--- config.mk ---
export PLATFORM = ihp-sg13g2
export DESIGN_NAME = dmux8way16_reg
export DESIGN_NICKNAME = d
export VERILOG_FILES = /design/src/rtl/dmux8way16_reg_pkg.sv /design/src/rtl/dmux_slot.sv /design/src/rtl/dmux8way16_reg.sv
export SDC_FILE = /design/constraint.sdc
export NUM_CORES = 1
export LEC_CHECK = 0
export BUFFER_PORTS_ARGS = -buffer_cell sg13g2_buf_4
export CORE_ASPECT_RATIO = 1.75
export CORE_MARGIN = 20
export CORE_UTILIZATION = 30
export DETAILED_ROUTE_END_ITERATION = 10
export PLACE_DENSITY = 0.54
export SLEW_MARGIN = 30
export SYNTH_ARGS = -nofsm -noshare
export SYNTH_HDL_FRONTEND = slang
export SYNTH_SLANG_ARGS = --single-unit
--- constraint.sdc ---
create_clock -name clk -period 3.65 [get_ports clk]
set_input_delay 0.365 -clock clk [delete_from_list [all_inputs] [get_ports clk]]
set_output_delay 0.365 -clock clk [all_outputs]
set_load 0.02 [all_outputs]
--- src/rtl/dmux8way16_reg_pkg.sv ---
`default_nettype none
// ============================================================================
// Module   : dmux8way16_reg_pkg
// Purpose  : Shared definitions for the registered 8-way demultiplexer:
//            channel count, select width and the out_data slice-offset helper.
// Revision : 1.0 - initial release
// ============================================================================
package dmux8way16_reg_pkg;

    localparam int DMUX_WAYS  = 8;
    localparam int DMUX_SEL_W = 3;

    // Bit offset of channel k inside the packed out_data bus.
    function automatic int dmux_slice_lsb(input int k, input int width);
        return k * width;
    endfunction

endpackage : dmux8way16_reg_pkg
`default_nettype wire

--- src/rtl/dmux_slot.sv ---
`default_nettype none
// ============================================================================
// Module   : dmux_slot
// Purpose  : One output channel of the demultiplexer: a one-entry register
//            with a full flag and valid/ready handshake towards its consumer.
// Ports    : clk, reset (async, active-high)
//            i_load       - load i_data this cycle (already qualified by accept)
//            i_data       - word to load
//            i_out_ready  - consumer takes the held word this cycle
//            o_full       - channel holds a word (drives out_valid[k])
//            o_data       - held word (drives slice k of out_data)
//            o_can_accept - channel is empty or drains this cycle
// Revision : 1.0 - initial release
// ============================================================================
module dmux_slot #(
    parameter int WIDTH = 16
) (
    input  logic             clk,
    input  logic             reset,
    input  logic             i_load,
    input  logic [WIDTH-1:0] i_data,
    input  logic             i_out_ready,
    output logic             o_full,
    output logic [WIDTH-1:0] o_data,
    output logic             o_can_accept
);

    logic             r_full;
    logic [WIDTH-1:0] r_data;
    logic             w_drain;

    assign w_drain      = r_full & i_out_ready;
    // Accepting while draining keeps one-word-per-cycle throughput.
    assign o_can_accept = ~r_full | w_drain;

    always_ff @(posedge clk or posedge reset) begin
        if (reset) begin
            r_full <= 1'b0;
            r_data <= '0;
        end else if (i_load) begin
            // Load wins over drain: the flag stays set and the new word replaces the old.
            r_full <= 1'b1;
            r_data <= i_data;
        end else if (w_drain) begin
            // Data is left as-is; it is don't-care once the flag is clear.
            r_full <= 1'b0;
        end
    end

    assign o_full = r_full;
    assign o_data = r_data;

endmodule : dmux_slot
`default_nettype wire

--- src/rtl/dmux8way16_reg.sv ---
`default_nettype none
// ============================================================================
// Module   : dmux8way16_reg
// Purpose  : Registered 8-way WIDTH-bit demultiplexer with valid/ready flow
//            control. Each word goes to the channel chosen by in_sel and is
//            held there until that channel's consumer takes it.
// Ports    : clk, reset (async, active-high)
//            in_valid/in_ready/in_data/in_sel - producer stream
//            in_bcast  - broadcast to all channels (only with DMUX8WAY16_BCAST_EN)
//            out_valid/out_ready/out_data     - eight consumer channels,
//                        channel k on out_data[WIDTH*k +: WIDTH]
// Config   : `define DMUX8WAY16_BCAST_EN to add the in_bcast port.
// Revision : 1.0 - initial release
// ============================================================================
module dmux8way16_reg
    import dmux8way16_reg_pkg::*;
#(
    parameter int WIDTH = 16
) (
    input  logic                       clk,
    input  logic                       reset,
    input  logic                       in_valid,
    output logic                       in_ready,
    input  logic [WIDTH-1:0]           in_data,
    input  logic [DMUX_SEL_W-1:0]      in_sel,
`ifdef DMUX8WAY16_BCAST_EN
    input  logic                       in_bcast,
`endif
    output logic [DMUX_WAYS-1:0]       out_valid,
    input  logic [DMUX_WAYS-1:0]       out_ready,
    output logic [DMUX_WAYS*WIDTH-1:0] out_data
);

    logic [DMUX_WAYS-1:0] w_can_accept;
    logic [DMUX_WAYS-1:0] w_sel_dec;
    logic [DMUX_WAYS-1:0] w_load;
    logic                 w_accept;

    // One-hot decode of the destination channel.
    always_comb begin
        w_sel_dec         = '0;
        w_sel_dec[in_sel] = 1'b1;
    end

    // in_ready never looks at in_valid, so the producer may wait on it freely.
`ifdef DMUX8WAY16_BCAST_EN
    assign in_ready = in_bcast ? (&w_can_accept) : w_can_accept[in_sel];
    assign w_accept = in_valid & in_ready;
    assign w_load   = in_bcast ? {DMUX_WAYS{w_accept}}
                               : (w_sel_dec & {DMUX_WAYS{w_accept}});
`else
    assign in_ready = w_can_accept[in_sel];
    assign w_accept = in_valid & in_ready;
    assign w_load   = w_sel_dec & {DMUX_WAYS{w_accept}};
`endif

    for (genvar k = 0; k < DMUX_WAYS; k++) begin : g_slot
        dmux_slot #(
            .WIDTH (WIDTH)
        ) u_slot (
            .clk          (clk),
            .reset        (reset),
            .i_load       (w_load[k]),
            .i_data       (in_data),
            .i_out_ready  (out_ready[k]),
            .o_full       (out_valid[k]),
            .o_data       (out_data[dmux_slice_lsb(k, WIDTH) +: WIDTH]),
            .o_can_accept (w_can_accept[k])
        );
    end : g_slot

endmodule : dmux8way16_reg
`default_nettype wire
* Yosys cells after proc, flatten, opt, wreduce, memory -nomap -nowiden
Cells that the tools add are included.
** Word-level totals
- Flip-flop bits (word level) :: 136
- Input port bits :: 30
- Output and inout bits :: 137
- Word-level logic and storage cells :: 73
** Operators by class
- Order comparisons :: 2
- Muxes and demuxes :: 20
- Bitwise gates (word level) :: 26
- Reductions and logical operators :: 9
** Operator list (number)
- $mux 1 :: 18
- $reduce_bool 2->1 :: 8
- $and 1x1->1 :: 9
- $and 8x8->8 :: 1
- $not 1->1 :: 8
- $or 1x1->1 :: 8
- $lt 3x4->1 const B :: 1
- $bmux 1 s3 :: 1
- $demux 1 s3 :: 1
- $ge 3x1->1 const B :: 1
- $logic_and 1x1->1 :: 1

* Longest topological paths before layout
Gate-level depths: netlist of the first run.
- Depth after elaboration :: 7
- Gate-level depth with buffers :: 6
- Gate-level depth less buffers :: 4

* Hierarchy
A second synthesis of the first run with hierarchy kept.
** Unflattened totals
- Cells, all modules :: 330
- Area total of the unflattened synthesis :: 10282.1 um^2
** By module, submodules not included
- dmux_slot :: times used 8, cells an instance 38, area an instance 1250.1 um^2, seq. area each 832.8 um^2
- dmux8way16_reg :: times used 1, cells an instance 26, area an instance 281.2 um^2, seq. area each 0.0 um^2

* Worst setup path before layout of the first run
OpenSTA, ideal clock, no wires.
- Path kind :: input-to-reg
- From :: in in_sel[1]
- To :: reg g_slot[5].u_slot.r_data[0]
- Library setup time :: 0.122 ns
- Arrival time :: 1.147 ns
- Data required time :: 3.528 ns
- Slack :: 2.381 ns
- Stages :: 4
- Buffers on the path :: 2
- Path through :: buf_8 nor4_2 buf_8 mux2_1
** On the way
- Cells in the longest elaborated chain, start to end :: 5
- Elaborated cells on any way between the ends :: 9
- Classes of those cells :: 2 x order compare; 4 x mux; 2 x bitwise; 1 x reduce/logical
** RTL lines
- start, declared :: RTL line dmux8way16_reg.sv:25 : input logic [DMUX_SEL_W-1:0] in_sel,
- $lt 3x4->1 (implied by the code) or $ge 3x1->1 (tied branches) :: RTL line dmux8way16_reg.sv:42 : w_sel_dec[in_sel] = 1'b1;
- $logic_and 1x1->1 (implied by the code) :: RTL line dmux8way16_reg.sv:42
- $mux 1 (implied by the code) :: RTL line dmux8way16_reg.sv:42
- $demux 1 s3 :: RTL line dmux8way16_reg.sv:42
- $and 8x8->8 * :: RTL line dmux8way16_reg.sv:54 : assign w_load = w_sel_dec & {DMUX_WAYS{w_accept}};
- end signal, assigned :: RTL line dmux_slot.sv:43 : r_data <= i_data;
- end, declared :: RTL line dmux_slot.sv:29 : logic [WIDTH-1:0] r_data;
Mark *: on every way between the ends. The rest lies on a longest branch, timed or not. The select of a mux whose other input is x is not followed.
A chain may end at the register's enable or synchronous reset.

* Final worst setup path of the first run
- From :: reg g_slot[5].u_slot.r_full
- To :: out in_ready
** On the way
- Cells in the longest elaborated chain, start to end :: 4
- Elaborated cells on any way between the ends :: 5
- Classes of those cells :: 2 x mux; 3 x bitwise
** RTL lines
- start, declared :: RTL line dmux_slot.sv:28 : logic r_full;
- start signal, assigned :: RTL line dmux_slot.sv:38 : r_full <= 1'b0;
- start signal, assigned :: RTL line dmux_slot.sv:42 : r_full <= 1'b1;
- start signal, assigned :: RTL line dmux_slot.sv:46 : r_full <= 1'b0;
- $and 1x1->1 or $not 1->1 (tied branches) :: RTL line dmux_slot.sv:32, dmux_slot.sv:34
- $or 1x1->1 * :: RTL line dmux_slot.sv:34 : assign o_can_accept = ~r_full | w_drain;
- $bmux 1 s3 * :: RTL line dmux8way16_reg.sv:52 : assign in_ready = w_can_accept[in_sel];
- $mux 1 (implied by the code) * :: RTL line dmux8way16_reg.sv:52
- end, declared :: RTL line dmux8way16_reg.sv:23 : output logic in_ready,
Marked as above.

==> flow_metrics.py, run 1 <==
metrics = {
    "setup_path": {
        "start_kind": "flop",
        "rrSetupSlack_ns": 2.14,
        "crit_start": "g_slot[5].u_slot.o_full",
        "rr_endpoint": "g_slot[5].u_slot.o_data[10]",
        "worstPathArrival_ns": 1.15,
        "critical_path_class": "reg2out",
        "critPathMaxFanout": 3,
        "endpoint_kind": "output port",
        "cp.required_ns": 3.28,
        "timing.rr.start": "g_slot[5].u_slot.o_full",
        "ff2ff_path_depth": 5,
        "setup.worst_path.end": "in_ready",
    },
    "route": {
        "dr_wl_metal3_um": 11900,
        "drtAntennaViolNets": 0,
        "drt_wl_total_um": 23400,
        "drtIter0Drc": 102,
        "vias_per_cell": 5.92,
        "routedWlPerCell_um": 41.0,
        "drtPass1Iterations": 4,
        "route.metal4.wl_um": 147,
        "dr_total_vias": 3370,
        "drc": 0,
        "wl_metal2_um": 11300,
    },
    "clock_tree": {
        "tritoncts": "built",
        "postCtsSetupRepairBufs": 0,
        "clkTransAtPathRegs_ns": 0.03,
        "cts_resized": 0,
        "cts.htree.levels": 5,
        "cts_buffers": 49,
        "postCtsHoldBufs": 0,
        "cts_sinks": 136,
        "cts.path.max_buffers": 3,
        "cts-root-buf": "buf_8",
        "clk_latency_ns": 0.36,
    },
    "floorplan": {
        "fp.dieArea_sq_um": 48800,
        "core_area_sq_um": 31700,
        "die_x_um": 176,
        "top_level_ports": 167,
        "die_height_um": 278,
        "rows": 62,
        "initial_core_util": 0.305,
        "tap-cell-count": 0,
    },
    "placement": {
        "dp_hpwl_um": 18100,
        "io_buffers": 166,
        "dp_slack_ns": 1.82,
        "dp.cells": 512,
        "routabilityCongestion": 0.581,
    },
    "timing": {
        "worstMarginPinSlew_ns": 0.416,
        "min_period_ns": 1.52,
        "setup_viol": 0,
        "slew_headroom": 0.834,
        "rsz0062_at_grt": "no",
        "final.setup.worst_slack_ns": 2.13,
        "drv_slew": 0,
        "tns_ns": 0,
        "hold_violations": 0,
        "hold_slack_ns": 0.226,
        "drv_fanout": 1,
        "period_share": 0.416,
        "skew_ns": 0.00926,
        "max_freq_mhz": 659,
    },
    "pwr": {
        "powerDensity_nw_per_um2": 382,
        "p_comb_frac": 0.160,
        "power.switching_w": 0.00104,
        "peakVddDrop_v": 0.00338,
        "p_leak_nw": 1270,
        "p_total_w": 0.00522,
        "swShare": 0.199,
        "clock_power_share": 0.353,
        "p_int_w": 0.00418,
        "pwr-share-seq": 0.487,
    },
    "finish": {
        "drive_above_1_share": 0.404,
        "final_nets": 593,
        "instances_no_fill": 569,
        "syn2layout_area_growth_pct": 41.1,
        "fill_cells": 1786,
        "diodes": 0,
    },
    "synthesis": {
        "syn-instance-count": 330,
        "yosysUniqueCellTypes": 22,
        "synth.net_count": 360,
        "seq_area_frac_synth": 0.688,
        "yosys_warnings": 1,
        "synthesis.area_sq_um": 9690,
        "ys_seq_elements": 136,
        "syn_area_per_cell_sq_um": 29.4,
    },
    "grt": {
        "grt_overflow": 0,
        "track_usage": 0.0651,
        "grt_pass1_wl_um": 33800,
        "antenna_found_initial": 0,
        "grt_pass1_vias": 3847,
        "grt_max_degree": 17,
    },
    "flow_run": {
        "cap_violations": 0,
    },
    "status": {
        "violations": "max-fanout violations",
        "status": "complete, but fails checks",
    },
    "worst_hold_path": {
        "min_path_type": "in2reg",
    },
}
==> sequential cells by signal (all words and copies together), names as in the netlist <==
register / cells
g_slot.u_slot.o_data: 128
g_slot.u_slot.o_full: 8
==> through the flow <==
stage | utilization | instance area (sq um)
2_1_floorplan | - | 9690
6_report | 0.431 | 13700
3_3_place_gp | 0.382 | 12100
3_5_place_dp | 0.382 | 12100
5_1_grt | 0.431 | 13700
4_1_cts | 0.431 | 13700
==> kinds of logic (layout without fill, tap and decap cells) <==
logic type,count (synthesis),count (layout),synth area share
AOI/OAI and AO/OA,4,4,0.00487
buffers and inverters,24,263,0.0273
DFF,136,136,0.688
muxes,130,130,0.245
and+or+nand+nor,36,36,0.0352
==> worst min path at each step <==
stage	from	to	slack (ns)	depth (start not counted)
3_3_place_gp	g_slot[0].u_slot.o_data[8]	g_slot[0].u_slot.o_data[8]	0.31	1
3_5_place_dp	g_slot[6].u_slot.o_data[11]	g_slot[6].u_slot.o_data[11]	0.31	1
2_1_floorplan	g_slot[4].u_slot.o_full	g_slot[4].u_slot.o_full	0.28	2
4_1_cts	in_data[7]	g_slot[1].u_slot.o_data[7]	0.20	2
6_report	in_data[7]	g_slot[1].u_slot.o_data[7]	0.23	2
5_1_grt	in_data[2]	g_slot[2].u_slot.o_data[2]	0.20	2
==> power by group through the flow <==
stage	Combinational, W	Sequential [W]	Clock, W
CTS	0.000850	0.00255	0.00186
detailed placement	0.000853	0.00256	0
finish	0.000835	0.00254	0.00184
floorplan	0.000205	0.00270	0
global placement	0.000846	0.00256	0
global route	0.000884	0.00257	0.00193
==> critical path: stages, from the launching register on <==
cell and delay, ns:
dfrbpq_1 0.19, nor2b_1 0.17, mux2_2 0.15, a221oi_1 0.06
nand2b_1 0.12, buf_4 0.10
==> area by class of cell <==
class | count | area, sq um | area share
inverters | 2 | 10.9 | 0.000796
clock inverters | 8 | 43.5 | 0.00319
clock buffers | 49 | 1500 | 0.110
repair buffers | 204 | 2690 | 0.196
flip-flops and latches | 136 | 6660 | 0.487
multi-input cells | 170 | 2760 | 0.202
==> Yosys cell counts, drive strengths merged <==
master	count	area share
dfrbpq	136	0.69
mux2	130	0.25
buf	22	0.026
nand2b	9	0.0084
nor2b	9	0.0084
nand2	5	0.0041
nand3	3	0.0028
nor2	3	0.0030
or2	3	0.0032
a221oi	2	0.0030
and2	2	0.0019
inv	2	0.0011
o21ai	2	0.0019
nand4	1	0.0011
nor4	1	0.0022
==> metal layers <==
layer	vias up	share of wire	global-route usage
Metal1	1740	-	-
Metal2	1610	0.48	0.148
Metal3	18	0.51	0.115
Metal4	2	0.0063	0.00139
Metal5	-	0.000086	0
==> layout by cell type, fill, tap and decap left out, types with 2 or more instances in the layout <==
| cell type | synthesis | routed |
|---|---|---|
| nand3_1 | 3 | 3 |
| a221oi_1 | 2 | 2 |
| nand2b_1 | 9 | 9 |
| buf_8 | 4 | 33 |
| buf_4 | 2 | 166 |
| o21ai_1 | 2 | 2 |
| mux2_1 | 121 | 121 |
| buf_1 | 8 | 38 |
| nor2b_1 | 9 | 9 |
| inv_1 | 2 | 10 |
| dfrbpq_1 | 136 | 136 |
| mux2_2 | 9 | 9 |
| and2_1 | 2 | 2 |
| buf_16 | 0 | 16 |
| nor2_2 | 2 | 2 |
| or2_2 | 2 | 2 |
| nand2_1 | 4 | 4 |
No activity file was read; power rests on OpenSTA's default activity.
==> inputs of run 2 (changes only) <==
Settings changed: ABC_AREA set to 1, PLACE_DENSITY 0.54 to 0.53.
Clock period 3.65 ns to 1.5 ns, I/O delays scaled along.
==> flow_metrics.py, run 2 <==
metrics = {
    "setup_path": {
        "rrSetupSlack_ns": 0.15,
        "start_kind": "primary input",
        "critical_path_class": "in2reg",
        "ff2ff_path_depth": 12,
        "cp.required_ns": 1.75,
        "worstPathArrival_ns": 1.61,
        "crit_start": "out_ready[3]",
        "timing.rr.start": "g_slot[6].u_slot.o_full",
        "critPathMaxFanout": 8,
        "rr_endpoint": "g_slot[2].u_slot.o_data[7]",
        "endpoint_kind": "flop",
    },
    "synthesis": {
        "seq_area_frac_synth": 0.548,
        "syn_area_per_cell_sq_um": 18.3,
        "yosys_warnings": 1,
        "synthFlopType": "dfrbpq_1",
        "syn-instance-count": 664,
        "synth.net_count": 694,
        "synthesis.area_sq_um": 12200,
        "yosysUniqueCellTypes": 18,
        "yosysMostFrequentCell": "nand2_1",
        "yosysTopAreaCellShare": 0.548,
        "ys_seq_elements": 136,
        "yosys-top-cells-area": "dfrbpq_1, nand4_1, nand2_1",
        "synthTopCellsByCount": "nand2_1, dfrbpq_1, nand4_1",
        "synth_top_area_cell": "dfrbpq_1",
    },
    "timing": {
        "tns_ns": 0,
        "max_freq_mhz": 731,
        "rsz0062_at_grt": "no",
        "drv_slew": 0,
        "drv_fanout": 1,
        "slew_headroom": 0.899,
        "worstMarginPinSlew_ns": 0.253,
        "skew_ns": 0.00793,
        "hold_violations": 0,
        "setup_viol": 0,
        "min_period_ns": 1.37,
        "period_share": 0.912,
    },
    "floorplan": {
        "die_x_um": 192,
        "fp.dieArea_sq_um": 58900,
        "initial_core_util": 0.307,
        "top_level_ports": 167,
        "tap-cell-count": 0,
        "core_area_sq_um": 39600,
        "die_height_um": 306,
        "rows": 69,
    },
    "finish": {
        "largest_reg_flops": 128,
        "final_common_cell": "buf_4",
        "drive_above_1_share": 0.411,
        "fill_cells": 2464,
        "final_nets": 966,
        "syn2layout_area_growth_pct": 33.9,
        "final_cell_mix": "buf_4, nand2_1, dfrbpq_1, nand4_1, nand2_2",
        "diodes": 0,
        "post-route-util": 0.411,
    },
    "clock_tree": {
        "cts_sinks": 136,
        "clk_latency_ns": 0.37,
        "cts-root-buf": "buf_8",
        "clkTransAtPathRegs_ns": 0.03,
        "tritoncts": "built",
        "cts_buffers": 49,
        "cts.htree.levels": 5,
        "cts.path.max_buffers": 3,
    },
    "grt": {
        "grt_max_degree": 17,
        "grt_pass1_wl_um": 47400,
        "grt_pass1_vias": 5846,
        "grt_overflow": 0,
        "antenna_found_initial": 0,
        "track_usage": 0.0760,
    },
    "pwr": {
        "p_leak_nw": 1580,
        "peakVddDrop_v": 0.0142,
        "powerDensity_nw_per_um2": 831,
    },
    "flow_run": {
        "cap_violations": 0,
    },
    "route": {
        "route.metal4.wl_um": 1010,
        "wl_metal2_um": 17900,
        "vias_per_cell": 5.96,
        "drtAntennaViolNets": 0,
        "drc": 0,
        "drt_wl_total_um": 33400,
        "dr_total_vias": 5615,
        "drtPass1Iterations": 4,
        "dr_wl_metal3_um": 14400,
        "drtIter0Drc": 325,
        "routedWlPerCell_um": 35.5,
    },
    "placement": {
        "routabilityCongestion": 0.504,
        "io_buffers": 166,
        "dp_hpwl_um": 24800,
    },
    "worst_hold_path": {
        "hp-start": "in_valid",
        "min_path_type": "in2reg",
        "whs_path_depth": 3,
        "whs_endpoint": "g_slot[7].u_slot.o_data[13]",
    },
    "status": {
        "status": "complete, but fails checks",
        "violations": "max-fanout violations",
    },
}
==> run 2: cell count changes after synthesis, sizes merged, moves of 6 or more <==
| cell | previous run | this run |
|---|---|---|
| nor3 | 0 | 6 |
| nor2b | 9 | 1 |
| nand4 | 1 | 128 |
| mux2 | 130 | 0 |
| inv | 2 | 8 |
| nand3 | 3 | 12 |
| buf | 22 | 85 |
| nand2 | 5 | 278 |
==> run 2: worst max path at each step <==
stage | end | slack, ns | cells after the start
floorplan | g_slot[0].u_slot.o_data[0] | 0.36 | 14
global placement | g_slot[3].u_slot.o_data[13] | 0.04 | 11
detailed placement | g_slot[3].u_slot.o_data[11] | 0.05 | 12
CTS | in_ready | 0.005 | 10
global route | in_ready | 0.04 | 9
finish | g_slot[2].u_slot.o_data[7] | 0.13 | 14
==> run 2: critical path, cell delays in order <==
cell,delay [ns]
dlygate4sd3_1,0.35
buf_4,0.08
inv_1,0.03
nand2_2,0.05
nand3_1,0.10
nand2_2,0.05
nor2_2,0.03
nand2_2,0.05
buf_2,0.11
buf_8,0.10
buf_1,0.15
buf_2,0.16
nand4_1,0.13
nand2_1,0.07
==> run 2: cells by family after synthesis <==
kind of cell           Yosys count  synth area share
buffers and inverters           93             0.115
DFF                            136             0.548
and+or+nand+nor                435             0.337
==> run 2: area by class of cell <==
cell class                 count  area (sq um)  area share
clock buffer                  49          1500      0.0924
sequential                   136          6660       0.410
timing repair buffer         306          3860       0.237
clock inverter                 8          43.5     0.00268
multi-input combinational    435          4120       0.253
inverter                       8          72.6     0.00446
==> run 2: power breakdown <==
group          internal (W)  total [W]  switching (W)
combinational       0.00124    0.00254        0.00130
clock               0.00317    0.00459        0.00141
sequential          0.00603    0.00640       0.000371
total                0.0104     0.0135        0.00308
==> run 2: through the flow <==
step                      setup slack [ns]  power (W)  instance area [sq um]  hold WS (ns)  cells
after floorplan                      0.361    0.00761                  12200         0.280    664
after global placement              0.0422    0.00898                  14400         0.280    869
after detailed placement            0.0517    0.00900                  14500         0.281    870
after CTS                          0.00549     0.0136                  16100       0.00236    933
after global routing                0.0352     0.0140                  16300       0.00888    942
final                                0.132     0.0135                  16300        0.0279    942
==> run 2: repair_timing <==
item | in CTS | in global routing
setup buffers | 3 | 9
gates resized for setup | 10 | 14
pin swaps | 1 | 5
hold buffers | 3 | 1
setup endpoints to repair | 1 | 86
endpoints found under the hold margin | 3 | 1
==> run 2: metal layers <==
metal,part of all wire,GRT usage,vias up
Metal3,0.43,0.116,119
Metal4,0.030,0.00405,2
Metal2,0.54,0.192,2606
Metal1,-,-,2888
Metal5,0.00060,0,-
==> inputs of run 3 (changes only) <==
Settings changed: CORE_UTILIZATION 30 to 40, PLACE_DENSITY 0.53 to 0.66.
==> flow_metrics.py, run 3 (synthesized netlist as in run 2, its figures left out) <==
metrics = {
    "setup_path": {
        "crit_start": "g_slot[3].u_slot.o_full",
        "rrSetupSlack_ns": 0.14,
        "cp_cell_sequence": "nand2_1 -> nand3_1 -> nand2_1 -> nor2_1 -> nand2_2 -> buf_8 -> buf_16 -> buf_16 -> buf_16",
        "rr_endpoint": "g_slot[2].u_slot.o_data[11]",
        "cp.required_ns": 1.35,
        "start_kind": "flop",
        "ff2ff_path_depth": 11,
        "cpPeakStageDelay_ns": 0.19,
        "cp_common_cell": "buf_16",
        "setup.worst_path.end": "in_ready",
        "crit_slowest_cell": "dfrbpq_1",
        "timing.rr.start": "g_slot[3].u_slot.o_full",
        "critPathMaxFanout": 4,
        "critical_path_class": "reg2out",
        "endpoint_kind": "output port",
        "worstPathArrival_ns": 1.27,
    },
    "finish": {
        "diodes": 0,
        "syn2layout_area_growth_pct": 33.0,
        "final_nets": 963,
        "final_common_cell": "nand2_1",
        "drive_above_1_share": 0.391,
        "instances_no_fill": 939,
        "final_cell_mix": "nand2_1, buf_4, dfrbpq_1, nand4_1, nand2_2",
        "largest_reg_flops": 128,
        "fill_cells": 1610,
    },
    "pwr": {
        "clock_power_share": 0.336,
        "swShare": 0.226,
        "power.switching_w": 0.00306,
        "p_int_w": 0.0104,
        "p_leak_nw": 997,
        "peakVddDrop_v": 0.0166,
        "powerDensity_nw_per_um2": 835,
        "p_total_w": 0.0135,
        "pwr-share-seq": 0.475,
        "p_comb_frac": 0.189,
    },
    "floorplan": {
        "fp.dieArea_sq_um": 46500,
        "core_area_sq_um": 29800,
        "die_height_um": 271,
        "initial_core_util": 0.407,
        "top_level_ports": 167,
        "rows": 60,
        "tap-cell-count": 0,
        "die_x_um": 172,
    },
    "placement": {
        "dp_hpwl_um": 23600,
        "routabilityCongestion": 0.526,
        "dp.cells": 856,
        "dp_slack_ns": 0.0456,
        "io_buffers": 166,
    },
    "grt": {
        "grt_pass1_vias": 5816,
        "grt_overflow": 0,
        "antenna_found_initial": 0,
        "grt_pass1_wl_um": 45000,
        "track_usage": 0.0902,
        "grt_max_degree": 17,
    },
    "timing": {
        "tns_ns": 0,
        "final.setup.worst_slack_ns": 0.0822,
        "slew_headroom": 0.897,
        "max_freq_mhz": 705,
        "min_period_ns": 1.42,
        "hold_violations": 0,
        "period_share": 0.945,
        "rsz0062_at_grt": "yes",
        "skew_ns": 0.0132,
        "drv_slew": 0,
        "worstMarginPinSlew_ns": 0.258,
        "drv_fanout": 1,
        "setup_viol": 0,
    },
    "worst_hold_path": {
        "min_path_type": "in2reg",
    },
    "route": {
        "routedWlPerCell_um": 33.6,
        "drtAntennaViolNets": 0,
        "drc": 0,
        "drtIter0Drc": 445,
        "dr_total_vias": 5894,
        "route.metal4.wl_um": 2470,
        "wl_metal2_um": 16200,
        "drtPass1Iterations": 5,
        "vias_per_cell": 6.28,
        "dr_wl_metal3_um": 12700,
        "drt_wl_total_um": 31500,
        "highest_layer": "Metal5",
    },
    "clock_tree": {
        "cts-root-buf": "buf_8",
        "clk_latency_ns": 0.38,
        "cts_sinks": 136,
        "tritoncts": "built",
        "cts_buffers": 49,
        "cts.path.max_buffers": 3,
        "clkTransAtPathRegs_ns": 0.03,
        "cts.htree.levels": 5,
    },
    "flow_run": {
        "cap_violations": 0,
    },
    "status": {
        "violations": "max-fanout violations",
        "status": "complete, but fails checks",
    },
}
## run 3: cell count changes in the layout (fill, tap and decap cells not counted), moves of 2 or more
cell,before,now
buf_8,49,36
dlygate4sd3_1,4,17
buf_4,175,168
nand2_1,167,172
nand2_2,111,106
buf_2,20,23
buf_16,17,19
## run 3: worst min-delay path by stage
stage / cells past startpoint / start / to / slack [ns]
6_report: 4 / out_ready[0] / g_slot[0].u_slot.o_full / 0.02
5_1_grt: 4 / out_ready[6] / g_slot[6].u_slot.o_full / 0.006
4_1_cts: 3 / in_valid / g_slot[3].u_slot.o_data[8] / 0.003
3_5_place_dp: 2 / g_slot[1].u_slot.o_data[3] / g_slot[1].u_slot.o_data[3] / 0.28
3_3_place_gp: 2 / g_slot[4].u_slot.o_data[2] / g_slot[4].u_slot.o_data[2] / 0.28
2_1_floorplan: 2 / g_slot[0].u_slot.o_full / g_slot[0].u_slot.o_full / 0.28
## run 3: through the flow
step / instance area [sq um] / util / hold WS (ns)
3_5_place_dp: 14100 / 0.473 / 0.282
2_1_floorplan: 12200 / - / 0.280
5_1_grt: 16200 / 0.542 / 0.00617
3_3_place_gp: 14100 / 0.473 / 0.280
6_report: 16200 / 0.542 / 0.0221
4_1_cts: 15700 / 0.527 / 0.00337
## run 3: routing by layer
| metal | vias to the layer above | track usage |
|---|---|---|
| Metal3 | 265 | 0.129 |
| Metal1 | 2889 | - |
| Metal4 | 12 | 0.0104 |
| Metal2 | 2728 | 0.233 |
| Metal5 | - | 0 |
## run 3: area by class of cell
class | instances | area [sq um] | share of cell area
timing repair buffer | 303 | 3780 | 0.234
multi-input combinational | 435 | 4110 | 0.254
clock inverter | 8 | 43.5 | 0.00269
sequential | 136 | 6660 | 0.412
inverter | 8 | 72.6 | 0.00449
clock buffer | 49 | 1500 | 0.0930
## run 3: power groups by stage
stage,Clock [W],Combinational [W],Sequential [W]
after CTS,0.00458,0.00253,0.00643
after detailed placement,0,0.00250,0.00645
after global routing,0.00476,0.00275,0.00647
after floorplan,0,0.000808,0.00680
after global placement,0,0.00245,0.00644
final,0.00454,0.00255,0.00641
## run 3: critical path: cells and delay by family (launching register included)
family | cells | cell delay, ns
flops | 1 | 0.19
buf+inv | 4 | 0.30
simple gates | 5 | 0.40
## run 3: timing repair
item                       4_1_cts  5_1_grt
hold endpoints to repair         0       40
pin swaps                        1        3
setup endpoints to repair        1       88
resized for setup                5       20
setup buffers                    2        7
hold buffers                     0       17
